File: src/rtl/dot_engine_sequencer.sv
// -----------------------------------------------------------------------------
// dot_engine_sequencer
//   Front-end controller for a LANES-wide, BYTE_W-bit dot-product engine.
//   A command starts a job. The controller streams weight bytes (unless held
//   weights are reused) and then data bytes into the engine's shift registers.
//   It waits out the engine result latency, captures the sum, and returns it
//   as two tagged half-words: low half first, then high half with flag set.
//
// Ports
//   clk, rst_n         clock (rising edge), asynchronous active-low reset
//   cmd_valid/ready    start request; cmd_reuse_w asks to skip weight load
//   in_valid/ready     operand byte stream (in_byte)
//   eng_byte/sel/shift registered byte, register select (1=weight), strobe
//   eng_result         engine dot-product result
//   out_valid/ready    result word stream (out_word = {hi_flag, half})
//   busy               controller is not idle
// -----------------------------------------------------------------------------
module dot_engine_sequencer #(
  parameter int LANES   = 4,
  parameter int BYTE_W  = 8,
  parameter int RES_LAT = 2,
  parameter int RES_W   = 2*BYTE_W + $clog2(LANES),
  parameter int HALF_W  = RES_W/2
) (
  input  logic              clk,
  input  logic              rst_n,
  input  logic              cmd_valid,
  input  logic              cmd_reuse_w,
  output logic              cmd_ready,
  input  logic              in_valid,
  input  logic [BYTE_W-1:0] in_byte,
  output logic              in_ready,
  output logic [BYTE_W-1:0] eng_byte,
  output logic              eng_sel,
  output logic              eng_shift,
  input  logic [RES_W-1:0]  eng_result,
  output logic              out_valid,
  output logic [HALF_W:0]   out_word,
  input  logic              out_ready,
  output logic              busy
);

  localparam int CNT_W = (LANES > 1) ? $clog2(LANES) : 1;
  localparam int LAT_W = $clog2(RES_LAT + 1);

  typedef enum logic [2:0] {
    S_IDLE, S_LOAD_W, S_LOAD_D, S_WAIT, S_OUT_LO, S_OUT_HI
  } state_t;

  state_t             state, state_nxt;
  logic [CNT_W-1:0]   cnt;
  logic [LAT_W-1:0]   lat;
  logic               w_loaded;
  logic [RES_W-1:0]   res_q;

  logic hs;
  logic last_byte;
  logic lat_done;

  assign hs        = in_valid & in_ready;
  assign last_byte = (cnt == CNT_W'(LANES - 1));
  // The wait counter starts at 0 in the cycle carrying the final strobe, so
  // reaching RES_LAT marks the cycle in which the engine result is valid.
  assign lat_done  = (lat == LAT_W'(RES_LAT));

  // State register and control counters
  always_ff @(posedge clk or negedge rst_n) begin
    if (!rst_n) begin
      state    <= S_IDLE;
      cnt      <= '0;
      lat      <= '0;
      w_loaded <= 1'b0;
    end else begin
      state <= state_nxt;
      if (hs)
        cnt <= last_byte ? '0 : cnt + 1'b1;
      if (state == S_WAIT)
        lat <= lat + 1'b1;
      else
        lat <= '0;
      if (state == S_LOAD_W && hs && last_byte)
        w_loaded <= 1'b1;
    end
  end

  // Engine-side registered outputs; byte and select hold between strobes
  always_ff @(posedge clk or negedge rst_n) begin
    if (!rst_n) begin
      eng_byte  <= '0;
      eng_sel   <= 1'b0;
      eng_shift <= 1'b0;
    end else begin
      eng_shift <= hs;
      if (hs) begin
        eng_byte <= in_byte;
        eng_sel  <= (state == S_LOAD_W);
      end
    end
  end

  // Result capture (pure data, no reset needed)
  always_ff @(posedge clk) begin
    if (state == S_WAIT && lat_done)
      res_q <= eng_result;
  end

  // Next-state logic
  always_comb begin
    state_nxt = state;
    case (state)
      S_IDLE:   if (cmd_valid)
                  state_nxt = (cmd_reuse_w && w_loaded) ? S_LOAD_D : S_LOAD_W;
      S_LOAD_W: if (hs && last_byte) state_nxt = S_LOAD_D;
      S_LOAD_D: if (hs && last_byte) state_nxt = S_WAIT;
      S_WAIT:   if (lat_done)        state_nxt = S_OUT_LO;
      S_OUT_LO: if (out_ready)       state_nxt = S_OUT_HI;
      S_OUT_HI: if (out_ready)       state_nxt = S_IDLE;
      default:                       state_nxt = S_IDLE;
    endcase
  end

  // Output decode
  always_comb begin
    cmd_ready = 1'b0;
    in_ready  = 1'b0;
    out_valid = 1'b0;
    out_word  = '0;
    busy      = (state != S_IDLE);
    case (state)
      S_IDLE:   cmd_ready = 1'b1;
      S_LOAD_W,
      S_LOAD_D: in_ready  = 1'b1;
      S_OUT_LO: begin
        out_valid = 1'b1;
        out_word  = {1'b0, res_q[HALF_W-1:0]};
      end
      S_OUT_HI: begin
        out_valid = 1'b1;
        out_word  = {1'b1, res_q[RES_W-1:HALF_W]};
      end
      default: ;
    endcase
  end

endmodule

File: config.mk
export PLATFORM = ihp-sg13g2
export DESIGN_NAME = dot_engine_sequencer
export DESIGN_NICKNAME = d
export VERILOG_FILES = /design/src/rtl/dot_engine_sequencer.sv
export SDC_FILE = /design/constraint.sdc
export NUM_CORES = 1
export LEC_CHECK = 0
export ABC_AREA = 1
export ABC_CLOCK_PERIOD_IN_PS = 900
export BUFFER_PORTS_ARGS = -buffer_cell sg13g2_buf_2
export CORE_UTILIZATION = 47
export CTS_CLUSTER_DIAMETER = 120
export CTS_CLUSTER_SIZE = 8
export DETAILED_ROUTE_END_ITERATION = 8
export PLACE_DENSITY = 0.78
export SETUP_SLACK_MARGIN = 0.2
export SLEW_MARGIN = 20
export SYNTH_ARGS = -nofsm -noshare
export SYNTH_HDL_FRONTEND = slang
export SYNTH_SLANG_ARGS = --single-unit
File: constraint.sdc
create_clock -name clk -period 0.9 [get_ports clk]
set_input_delay 0.27 -clock clk [delete_from_list [all_inputs] [get_ports clk]]
set_output_delay 0.27 -clock clk [all_outputs]
set_load 0.02 [all_outputs]
# [After elaboration in Yosys (flattened, before gate mapping)]
# Cells that the tools add are included.
[classes] reduce_logical=10 add_sub_neg=2 bitwise=1 eq_ne=13 mux=14
[op_table] cell="10-bit case mux with 2 select lines" n=1
[op_table] cell="3-bit 2-to-1 mux" n=6
[op_table] cell="3-bit case mux with 6 select lines" n=1
[op_table] cell="2-bit inequality test, second input constant" n=5
[op_table] cell="3-bit by 2-bit == test with 1-bit output, second input constant" n=2
[op_table] cell="3-bit == test, second input constant" n=2
[op_table] cell="2-bit 2-to-1 mux" n=3
[op_table] cell="6-bit AND reduction" n=1
[op_table] cell="1-bit logical AND" n=5
[op_table] cell="2-bit by 1-bit adder with 2-bit output, second input constant" n=2
[op_table] cell="2-bit == test, second input constant" n=2
[op_table] cell="2-bit OR reduction" n=2
[op_table] cell="3-bit by 1-bit == test with 1-bit output, second input constant" n=1
[op_table] cell="3-bit logical NOT" n=1
[op_table] cell="1-bit 2-to-1 mux" n=3
[op_table] cell="3-bit nonzero test" n=1
[op_table] cell="2-bit by 1-bit inequality test with 1-bit output, second input constant" n=1
[op_table] cell="1-bit AND" n=1
[totals] input_bits=32 output_inout_bits=24 wordCells=48 reg_bits=36

# [Longest topological paths before layout]
# Gate-level depths: netlist of the first run.
[logic_depth] word_depth=7 mapped_depth=9 depth_no_buf=8

# [Least setup slack after synthesis of the first run]
# Ideal clock, no wire load.
[synth_path] path_type="register to output" start="register state[2]" end="output port out_word[0]" path_buffers=0 stages_incl_launch_ff=5 arrival_ps=786 path_slack_ps=-156 path_cell_list="dfrbpq_1 -> inv_8 -> nor3_2 -> nand2_1 -> o21ai_1"
[synth_via] elab_chain_cells=2 elab_cells_between_ends=3 classes_between="2 x eq/ne; 1 x mux"
[synth_lines] item="from (decl)" line_no="50" rtl="state_t state, state_nxt;"
[synth_lines] item="from (signal assigned)" line_no="74" rtl="state <= state_nxt;"
[synth_lines] item="3-bit == test" line_no="129" rtl="case (state)"
[synth_lines] item="10-bit case mux with 2 select lines *" line_no="129"
[synth_lines] item="to (decl)" line_no="38" rtl="output logic [HALF_W:0] out_word,"
# Every way passes the cells marked *; elsewhere a longest branch is shown, timed or not.

# [Final worst setup path of the first run]
[layout_path] start="register state[2]" end="output port out_word[6]"
# Same word-level chain as after synthesis.

==> metrics.txt, run 1 <==
vias in the first global route=approximately 1700; layout net count=356; Cell Count, Final, Fillers Out=around 330; Pleak=between 100 and 150 nW; Tcrit/Tclk final=1.38; First DRT Iteration DRCs=76; Initial Utilization=0.483; WS Path Type=reg -> out; Synth Warn #=1; final setup vio count=47; R2R Setup Slk=-0.20 ns; synthesized cell area=between 0.003 and 0.004 mm²; initial antenna violation count=0; Seq cells post-synth=36; GR Layer Usage Metal2=0.201; fmax=805 MHz; final worst setup slack=-0.342 ns; clock slew at reported path FFs=~0.040 ns; crit path capture type=output port; launch point of the worst reg-to-reg path=state[2]$_DFFE_PN0P_; share of the synthesized area in the top cell type=0.570; CP delay by family, top=buffers and inverters; Max Buffers Root-to-Sink=2; DRC viols=0; TritonCTS clock tree=built; cts bufs inserted=9; tap cells=0; worst endpoint required time=0.63 ns; fin. max-slew vios=0; largest net degree at the start of global routing=9; Tot GR Track Use=0.0735; Core ar.=between 0.006 and 0.007 mm²; clk sinks=36; min-delay src=eng_result[4]; failing checks=negative setup slack; Worst slew margin=0.922; Hold Path End=res_q[4]$_DFFE_PP_; synthesized instance count=177; slowest CP cell=dfrbpq_2; Clock Skew=a little under 0.01 ns; post-DR wirelength/cell=between 20 and 25 µm; Pwr per Cell Area=about 1400 mW/mm²; CP Max Fanout=8; worst-path cell chain=inv_8 -> nor3_2 -> buf_8 -> nand2_2 -> o21ai_1 -> buf_2; max-fanout violation count=0; first-pass GRT wire length=roughly 11000 µm; hold_ws=0.205 ns; Final Cell Area=approximately 0.0051 mm²; post-cts hold buffer count=0; Die H=116 µm; row cnt=21; Final Hold Vio Count=0; status=finished with violations; most area-consuming cells after synthesis=dfrbpq_1 (57%), nand2_1 (10%), o21ai_1 (8.2%); Worst VDD drop=approximately 20 mV; CP Buf/Inv Count=3; Tmin final=1.24 ns; worst hold path depth=3; GR Util Metal4=0; Yosys cell types=21; Final HPWL DP=about 4600 µm; RSZ-0062 raised after global routing=yes; placed instance area=between 0.003 and 0.004 mm²; n_diodes=0; Root Buffer Master=buf_4; PortBufs=55; I/O pin count=56; # Max-Cap Violations=0; sequential area share after synthesis=0.570; Mean Syn Cell Area=~17 µm²; via count=1634; Clock Latency Late Sink=0.23 ns; CP arrival=0.97 ns; gpl congestion=around 0.53; Metal3 GRT Util=0.106; Pre-antenna DRT Iters=4; Remaining Overflow, GRT=0; H-tree depth=3; most crowded layer after global routing=Metal2; fillcell total=248; worst hold path class=in -> reg; startpoint types=register; slew at the pin with the worst max-slew slack=roughly 0.20 ns; Max stage delay on crit path=0.23 ns; Worst Setup SP=state[2]$_DFFE_PN0P_; Worst R2R Path Depth=10; synth-to-layout area growth=64.5%; Die ar.=around 0.013 mm²; Die W=116 µm; ratio of cells with drive above 1 in the final layout=0.476; routed wire length=7420 µm; cell type with the largest total area after synthesis=dfrbpq_1; placed instance count=approximately 280; worst flop-to-flop path endpoint=state[1]$_DFFE_PN0P_; ANT nets after route=0; routed vias/inst=4.98
==> routing by layer <==
layer	routed length [µm]	share of wire
Metal2	4340	0.58
Metal3	2880	0.39
Metal4	205	0.028
Metal5	0	0
==> area by class of cell <==
type | count | area [µm²] | area share
Clock buffer | 11 | 145 | 0.0285
Clock inverter | 4 | 21.8 | 0.00428
Inverter | 24 | 161 | 0.0317
Multi-Input combinational cell | 109 | 1150 | 0.225
Sequential cell | 36 | 1790 | 0.351
Tie cell | 18 | 131 | 0.0257
Timing Repair Buffer | 126 | 1700 | 0.334
==> power by group <==
group | total [W] | internal, W | switching (W)
sequential | 0.00336 | 0.00308 | 0.000279
combinational | 0.00280 | 0.00155 | 0.00125
clock | 0.000802 | 0.000405 | 0.000397
total | 0.00696 | 0.00504 | 0.00192
==> worst max-delay path by stage <==
stage	end	cells after the start	slack (ns)
2_1_floorplan	out_word[0]	4	-0.12
3_3_place_gp	out_word[0]	5	-0.1
3_5_place_dp	eng_byte[4]$_DFFE_PN0P_	7	-0.14
4_1_cts	out_word[2]	6	-0.33
5_1_grt	out_word[6]	5	-0.44
6_report	out_word[6]	6	-0.34
==> synth_stat cells <==
master and instances:
nand3_1 8, nand2_1 43, a21oi_1 2, mux2_2 7
mux2_1 2, xor2_1 1, tiehi 1, nor2_2 2
dfrbpq_1 36, nor2_1 7, buf_8 4, nor3_2 2
o21ai_1 28, nor2b_1 1, buf_4 1, buf_2 1
nand2b_1 5, buf_16 1, nor3_1 1, inv_1 23
inv_8 1
==> worst reg2reg max path, stage delays in order, from the launching register on <==
cell and delay (ns):
dfrbpq_2 0.22, inv_8 0.03, buf_1 0.08, buf_8 0.08, nand3_1 0.13, nand2_2 0.08, buf_1 0.08, o21ai_1 0.10
nand2_1 0.08, nand2_1 0.06, nand2_1 0.04
==> state kept, by name, indices dropped and copies added, names as in the netlist <==
signal / flops
eng_shift: 1
state: 3
lat: 2
eng_byte: 8
res_q: 18
eng_sel: 1
w_loaded: 1
cnt: 2
==> cells in the final DEF (no fill, tap or decap) <==
master | Yosys | final
inv_2 | 0 | 1
nor3_2 | 2 | 3
nor2b_1 | 1 | 1
buf_8 | 4 | 28
dfrbpq_2 | 0 | 12
inv_8 | 1 | 1
buf_16 | 1 | 6
a21oi_2 | 0 | 2
dfrbpq_1 | 36 | 24
mux2_1 | 2 | 2
nor2_1 | 7 | 1
tiehi | 1 | 18
xor2_1 | 1 | 1
buf_4 | 1 | 10
inv_4 | 0 | 3
buf_1 | 0 | 43
nand2b_1 | 5 | 5
buf_2 | 1 | 50
nand2_1 | 43 | 18
o21ai_1 | 28 | 28
nor2_2 | 2 | 8
inv_1 | 23 | 23
nand3_1 | 8 | 8
nand2_2 | 0 | 25
mux2_2 | 7 | 7
==> kinds of logic after synthesis <==
logic type	Yosys count	synth area share
simple gates	69	0.179
flops	36	0.570
buf+inv	31	0.0991
compound gates	30	0.0880
mux	9	0.0569
xor+xnor	1	0.00469
other cells	1	0.00235
==> through the flow <==
stage          utilization  TNS [ns]  total power [W]  worst slack (ns)
5_1_grt              0.795    -11.20          0.00733            -0.438
3_5_place_dp         0.611     -3.40          0.00496            -0.141
4_1_cts              0.734     -6.62          0.00654            -0.331
2_1_floorplan            -     -1.30          0.00436            -0.118
6_report             0.795     -8.20          0.00696            -0.342
3_3_place_gp         0.611     -2.06          0.00490           -0.0966
==> what timing repair did <==
action / in CTS / in global routing
setup endpoints to repair: 60 / 60
setup buffers: 23 / 14
gates resized for setup: 64 / 24
pin swaps: 11 / 10
No activity file was read; power rests on OpenSTA's default activity.
==> run 2: changes to the inputs <==
- CORE_ASPECT_RATIO: not set -> 1.5
==> run 2 against run 1 <==
Core utilization is 0.41 points higher. The run still ends with negative setup slack unresolved. Worst hold slack worse by 0.0023 ns. Critical endpoint is now out_word[4]. Clock power increased by 0.7%.
==> metrics.txt, run 2 (synthesis gave the netlist of run 1 again) <==
status=finished with violations (unchanged); failing checks=negative setup slack (unchanged); Pre-antenna DRT Iters=4 (unchanged); Initial Utilization=0.498 (was 0.483); slowest CP cell=dfrbpq_2 (unchanged); worst-path cell chain=inv_4 -> nor3_2 -> buf_8 -> nand2_2 -> o21ai_1 -> buf_2 (was inv_8 -> nor3_2 -> buf_8 -> nand2_2 -> o21ai_1 -> buf_2); PortBufs=55 (unchanged); initial antenna violation count=0 (unchanged); layout net count=363 (was 356); Clock Skew=0.00517 ns (was 0.00984 ns); post-cts hold buffer count=0 (unchanged); Max stage delay on crit path=0.23 ns (about the same); crit path capture type=output port (unchanged); Clock Latency Late Sink=0.22 ns (was 0.23 ns); max reg flops=18 (unchanged); RSZ-0062 raised after global routing=yes (unchanged); n_diodes=0 (unchanged); clock slew at reported path FFs=0.04 ns (about the same); Cell Count, Final, Fillers Out=336 (was 328); placed instance count=277 (was 276); clk sinks=36 (unchanged); Pleak=128 nW (was 140 nW); Die H=134 µm (was 116 µm); post-DR wirelength/cell=21.8 µm (was 22.6 µm); fin. max-slew vios=0 (unchanged); gpl congestion=0.489 (was 0.530); Pwr per Cell Area=1410 mW/mm² (was 1370 mW/mm²); routed wire length=7340 µm (was 7420 µm); CP arrival=1.02 ns (was 0.97 ns); row cnt=25 (was 21); WL Metal3=2530 µm (was 2880 µm); worst endpoint required time=0.63 ns (about the same); cts bufs inserted=9 (unchanged); fillcell total=247 (was 248); CP delay by family, top=buffers and inverters (unchanged); H-tree depth=3 (unchanged); Sum Neg Setup Slack=-9.03 ns (was -8.20 ns); final core occ=0.799 (was 0.795); Metal2 Wirelength=4570 µm (was 4340 µm); most frequent cells in the layout=buf_1 (55), buf_2 (51), o21ai_1 (28) (was buf_2 (50), buf_1 (43), o21ai_1 (28), buf_8 (28), nand2_2 (25)); register with the most flip-flops=res_q (unchanged); total power=0.00700 W (was 0.00696 W); Die W=101 µm (was 116 µm); final setup vio count=48 (was 47); Tmin final=1.29 ns (was 1.24 ns); final worst setup slack=-0.388 ns (was -0.342 ns); CP Max Fanout=7 (was 8); Tot GR Track Use=0.0774 (was 0.0735); startpoint types=register (unchanged); I/O pin count=56 (unchanged); worst hold path class=in -> reg (unchanged); via count=1644 (was 1634); Die ar.=0.0136 mm² (was 0.0135 mm²); ratio of cells with drive above 1 in the final layout=0.446 (was 0.476); fmax=777 MHz (was 805 MHz); Final HPWL DP=4850 µm (was 4570 µm); Max Buffers Root-to-Sink=2 (unchanged); # Max-Cap Violations=0 (unchanged); most common cell after layout, fill and taps aside=buf_1 (was buf_2); Tcrit/Tclk final=1.43 (was 1.38); vias in the first global route=1729 (was 1668); First DRT Iteration DRCs=93 (was 76); Worst slew margin=0.929 (was 0.922); DRC viols=0 (unchanged); Core ar.=0.00621 mm² (was 0.00640 mm²); Remaining Overflow, GRT=0 (unchanged); tap cells=0 (unchanged); Final Hold Vio Count=0 (unchanged); WS Path Type=reg -> out (unchanged); Worst VDD drop=10.4 mV (was 19.6 mV); max-fanout violation count=0 (unchanged); routed vias/inst=4.89 (was 4.98); Regs by FF count=res_q x18, eng_byte x8, state x3 (unchanged); CP Buf/Inv Count=3 (unchanged); first-pass GRT wire length=11300 µm (was 10900 µm); slew at the pin with the worst max-slew slack=0.178 ns (was 0.196 ns); Metal4 routed WL=236 µm (was 205 µm); ANT nets after route=0 (unchanged); largest net degree at the start of global routing=9 (unchanged); TritonCTS clock tree=built (unchanged); Root Buffer Master=buf_4 (unchanged); synth-to-layout area growth=60.5% (was 64.5%)
[run 2: final timing paths]
check,slack (ns),endpoint,depth (start not counted),start
worst min-delay path,0.20,res_q[4]$_DFFE_PP_,3,eng_result[4]
min in group asynchronous,0.30,eng_byte[1]$_DFFE_PN0P_,1,rst_n
worst min register to register,0.28,lat[0]$_DFF_PN0_,1,lat[0]$_DFF_PN0_
worst max register to register,-0.33,state[0]$_DFFE_PN0P_,11,state[1]$_DFFE_PN0P_
max in group asynchronous,0.44,w_loaded$_DFFE_PN0P_,2,rst_n
worst max-delay path,-0.39,out_word[4],6,state[0]$_DFFE_PN0P_
[run 2: tightest hold or removal path, cell delays in order]
cell and delay [ns]:
buf_2 0.06, nand2_2 0.03, o21ai_1 0.03
[run 2: area by class of cell]
class                   count  area [µm²]  share of cell area
inverters                  24         158              0.0318
tie cells                  18         131              0.0263
flip-flops and latches     36        1790               0.360
clock buffers              12         152              0.0307
repair buffers            133        1580               0.319
clock inverters             4        21.8             0.00438
multi-input cells         109        1130               0.228
[run 2: what timing repair did]
item                                   4_1_cts  5_1_grt
setup buffers                               36        7
pin swaps                                   14        9
resized for setup                           56       12
setup endpoints to repair                   60       60
endpoints found under the hold margin        0        0
[run 2: where the power goes]
| group | switching [W] | internal (W) | total [W] |
|---|---|---|---|
| clock | 0.000390 | 0.000417 | 0.000808 |
| combinational | 0.00125 | 0.00159 | 0.00284 |
| sequential | 0.000268 | 0.00309 | 0.00336 |
| total | 0.00191 | 0.00510 | 0.00700 |
[run 2: metal layers]
| metal | vias up | share of wire | global-route usage |
|---|---|---|---|
| Metal1 | 895 | - | - |
| Metal2 | 707 | 0.62 | 0.234 |
| Metal3 | 42 | 0.35 | 0.0965 |
| Metal4 | 0 | 0.032 | 0.000739 |
| Metal5 | - | 0 | 0 |
[run 2: through the flow]
step	setup slack, ns	area, µm²	hold WS [ns]
floorplan	-0.118	3310	0.243
global placement	-0.113	4000	0.253
detailed placement	-0.143	4000	0.267
CTS	-0.338	4820	0.197
global route	-0.466	4970	0.186
finish	-0.388	4970	0.202
==> run 3: changes to the inputs <==
- ABC_CLOCK_PERIOD_IN_PS: 900 -> 1100
- RECOVER_POWER: not set -> 100
- clock period: 0.9 -> 1.1 ns (I/O delays scaled with it)
==> run 3 against run 2 <==
Flip-flop and latch count unchanged. Count of clock-buffer cells in the layout stayed put. Sequential share of layout area increased by 1.3 points. Non-clock buffer count decreased by 8. Worst hold slack gained 0.054 ns. Design area decreased by 4.5%. Critical endpoint is now state[1]$_DFFE_PN0P_. The flow still finishes with violations (negative setup slack). Combinational power decreased by 20%. Critical path depth grew 6. Via count rose by 2.1%. Clock power shrank 18%.
==> metrics.txt, run 3 (synthesis gave the netlist of run 1 again) <==
status=finished with violations (unchanged); failing checks=negative setup slack (unchanged); final worst setup slack=-0.285 ns (was -0.388 ns); Tmin final=between 1 and 1.5 ns; fillcell total=269 (was 247); sequential share of power=0.478 (was 0.479); post-cts hold buffer count=0 (unchanged); largest net degree at the start of global routing=9 (unchanged); I/O pin count=56 (unchanged); WS Path Type=reg -> reg (was reg -> out); Initial Utilization=0.498 (unchanged); # Max-Cap Violations=0 (unchanged); Clock Latency Late Sink=0.23 ns (was 0.22 ns); initial antenna violation count=0 (unchanged); Max Buffers Root-to-Sink=2 (unchanged); vias in the first global route=1604 (was 1729); gpl congestion=0.512 (was 0.489); CP Buf/Inv Count=6 (was 3); worst endpoint required time=1.21 ns (was 0.63 ns); routed wire length=7530 µm (was 7340 µm); slowest CP cell=dfrbpq_2 (unchanged); fin. max-slew vios=0 (unchanged); fmax=722 MHz; Final HPWL DP=4360 µm (was 4850 µm); Core ar.=0.00621 mm² (unchanged); Max stage delay on crit path=0.22 ns (was 0.23 ns); tap cells=0 (unchanged); Clock Skew=0.00649 ns (was 0.00517 ns); crit path capture type=register (was output port); clk sinks=36 (unchanged); Final Hold Vio Count=0 (unchanged); Worst slew margin=0.901 (was 0.929); register with the most flip-flops=res_q (unchanged); max reg flops=18 (unchanged); Pint=0.00398 W (was 0.00510 W); via count=1678 (was 1644); Die H=134 µm (unchanged); H-tree depth=3 (unchanged); most frequent cells in the layout=buf_1 (61), buf_2 (47), dfrbpq_1 (33) (was buf_1 (55), buf_2 (51), o21ai_1 (28)); synth-to-layout area growth=53.4% (was 60.5%); worst hold path class=in -> reg (unchanged); Root Buffer Master=buf_4 (unchanged); Remaining Overflow, GRT=0 (unchanged); layout net count=355 (was 363); DRC viols=0 (unchanged); PortBufs=55 (unchanged); CP most frequent cell=nand2_1; worst-path cell chain=buf_8 -> buf_16 -> nand3_1 -> nand2_2 -> buf_1 -> buf_1 -> buf_2 -> buf_2 -> o21ai_1 -> nand2_1 -> nand2_1 -> nand2_1 (was inv_4 -> nor3_2 -> buf_8 -> nand2_2 -> o21ai_1 -> buf_2); cts bufs inserted=9 (unchanged); Die W=101 µm (unchanged); Die ar.=0.0136 mm² (unchanged); total power=0.00559 W (was 0.00700 W); hold_ws=0.257 ns (was 0.202 ns); final setup vio count=37 (was 48); routed vias/inst=5.12 (was 4.89); clock slew at reported path FFs=0.04 ns (about the same); CP arrival=1.49 ns (was 1.02 ns); startpoint types=register (unchanged); n_diodes=0 (unchanged); Pleak=135 nW (was 128 nW); row cnt=25 (unchanged); post-DR wirelength/cell=22.9 µm (was 21.8 µm); max-fanout violation count=0 (unchanged); slew at the pin with the worst max-slew slack=0.247 ns (was 0.178 ns); most common cell after layout, fill and taps aside=buf_1 (unchanged); Pre-antenna DRT Iters=4 (unchanged); CP Max Fanout=5 (was 7); Pwr per Cell Area=1180 mW/mm² (was 1410 mW/mm²); RSZ-0062 raised after global routing=yes (unchanged); Comb power frac=0.404 (was 0.405); ANT nets after route=0 (unchanged); Sw Share=0.288 (was 0.272); ratio of cells with drive above 1 in the final layout=0.372 (was 0.446); CP delay by family, top=simple AND/OR/NAND/NOR gates (was buffers and inverters); power share of the clock group=0.118 (was 0.115); Worst VDD drop=7.30 mV (was 10.4 mV); First DRT Iteration DRCs=66 (was 93); Regs by FF count=res_q x18, eng_byte x8, state x3 (unchanged); switching power=0.00161 W (was 0.00191 W); first-pass GRT wire length=10100 µm (was 11300 µm); Tot GR Track Use=0.0700 (was 0.0774); TritonCTS clock tree=built (unchanged); Tcrit/Tclk final=1.26
[run 3: cell count changes in the layout (fill, tap and decap cells not counted), moves of 2 or more]
cell      before  now
buf_1         55   61
nand2_1       19   22
dfrbpq_1      23   33
buf_8         27   16
nand2_2       24   21
inv_8          1    3
dfrbpq_2      13    3
buf_2         51   47
[run 3: what timing repair did]
item | in CTS | in global routing
setup buffers | 38 | 16
setup endpoints to repair | 47 | 48
resized for setup | 29 | 43
pin swaps | 10 | 17
[run 3: power groups by stage]
stage	Sequential, W	Combinational [W]	Clock (W)
floorplan	0.00273	0.000798	0
global route	0.00272	0.00243	0.000725
finish	0.00267	0.00226	0.000660
CTS	0.00266	0.00167	0.000667
global placement	0.00268	0.00123	0
detailed placement	0.00270	0.00125	0
[run 3: final timing paths]
path                                      start                      end  slack, ns  depth (start not counted)
max in group asynchronous                 rst_n     state[2]$_DFFE_PN0P_       0.38                          2
min                               eng_result[0]       res_q[0]$_DFFE_PP_       0.26                          3
max                        state[1]$_DFFE_PN0P_     state[1]$_DFFE_PN0P_      -0.28                         12
max reg2reg                state[1]$_DFFE_PN0P_     state[1]$_DFFE_PN0P_      -0.28                         12
min in group asynchronous                 rst_n  eng_byte[6]$_DFFE_PN0P_       0.41                          1
min reg2reg                    lat[0]$_DFF_PN0_         lat[0]$_DFF_PN0_       0.29                          1
[run 3: area by class of cell]
class,count,area (µm²),share of cell area
Clock buffer,12,152,0.0321
Clock inverter,4,21.8,0.00459
Inverter,24,176,0.0371
Multi-Input combinational cell,109,1120,0.236
Sequential cell,36,1770,0.373
Tie cell,18,131,0.0275
Timing Repair Buffer,125,1380,0.290
[run 3: layer usage]
layer / GRT usage / part of all wire / wire length, µm / vias to the layer above
Metal5: 0 / 0 / 0 / -
Metal1: - / - / - / 876
Metal4: 0 / 0.061 / 460 / 0
Metal3: 0.100 / 0.36 / 2740 / 69
Metal2: 0.194 / 0.57 / 4320 / 733
[run 3: worst register-to-register path: stages, from the launching register on]
cell,delay [ns]
dfrbpq_2,0.22
buf_8,0.09
buf_16,0.07
nand3_1,0.15
nand2_2,0.10
buf_1,0.09
buf_1,0.07
buf_2,0.07
buf_2,0.07
o21ai_1,0.12
nand2_1,0.10
nand2_1,0.07
nand2_1,0.05
[run 3: metrics by stage]
stage               utilization  cells  cell area (µm²)  TNS, ns  worst slack (ns)
floorplan                     -    194             3230        0            0.0225
global placement          0.598    258             3710        0            0.0184
detailed placement        0.598    258             3710  -0.0652           -0.0290
CTS                       0.703    312             4370    -2.33            -0.192
global route              0.764    328             4740    -7.46            -0.351
finish                    0.764    328             4740    -4.60            -0.285
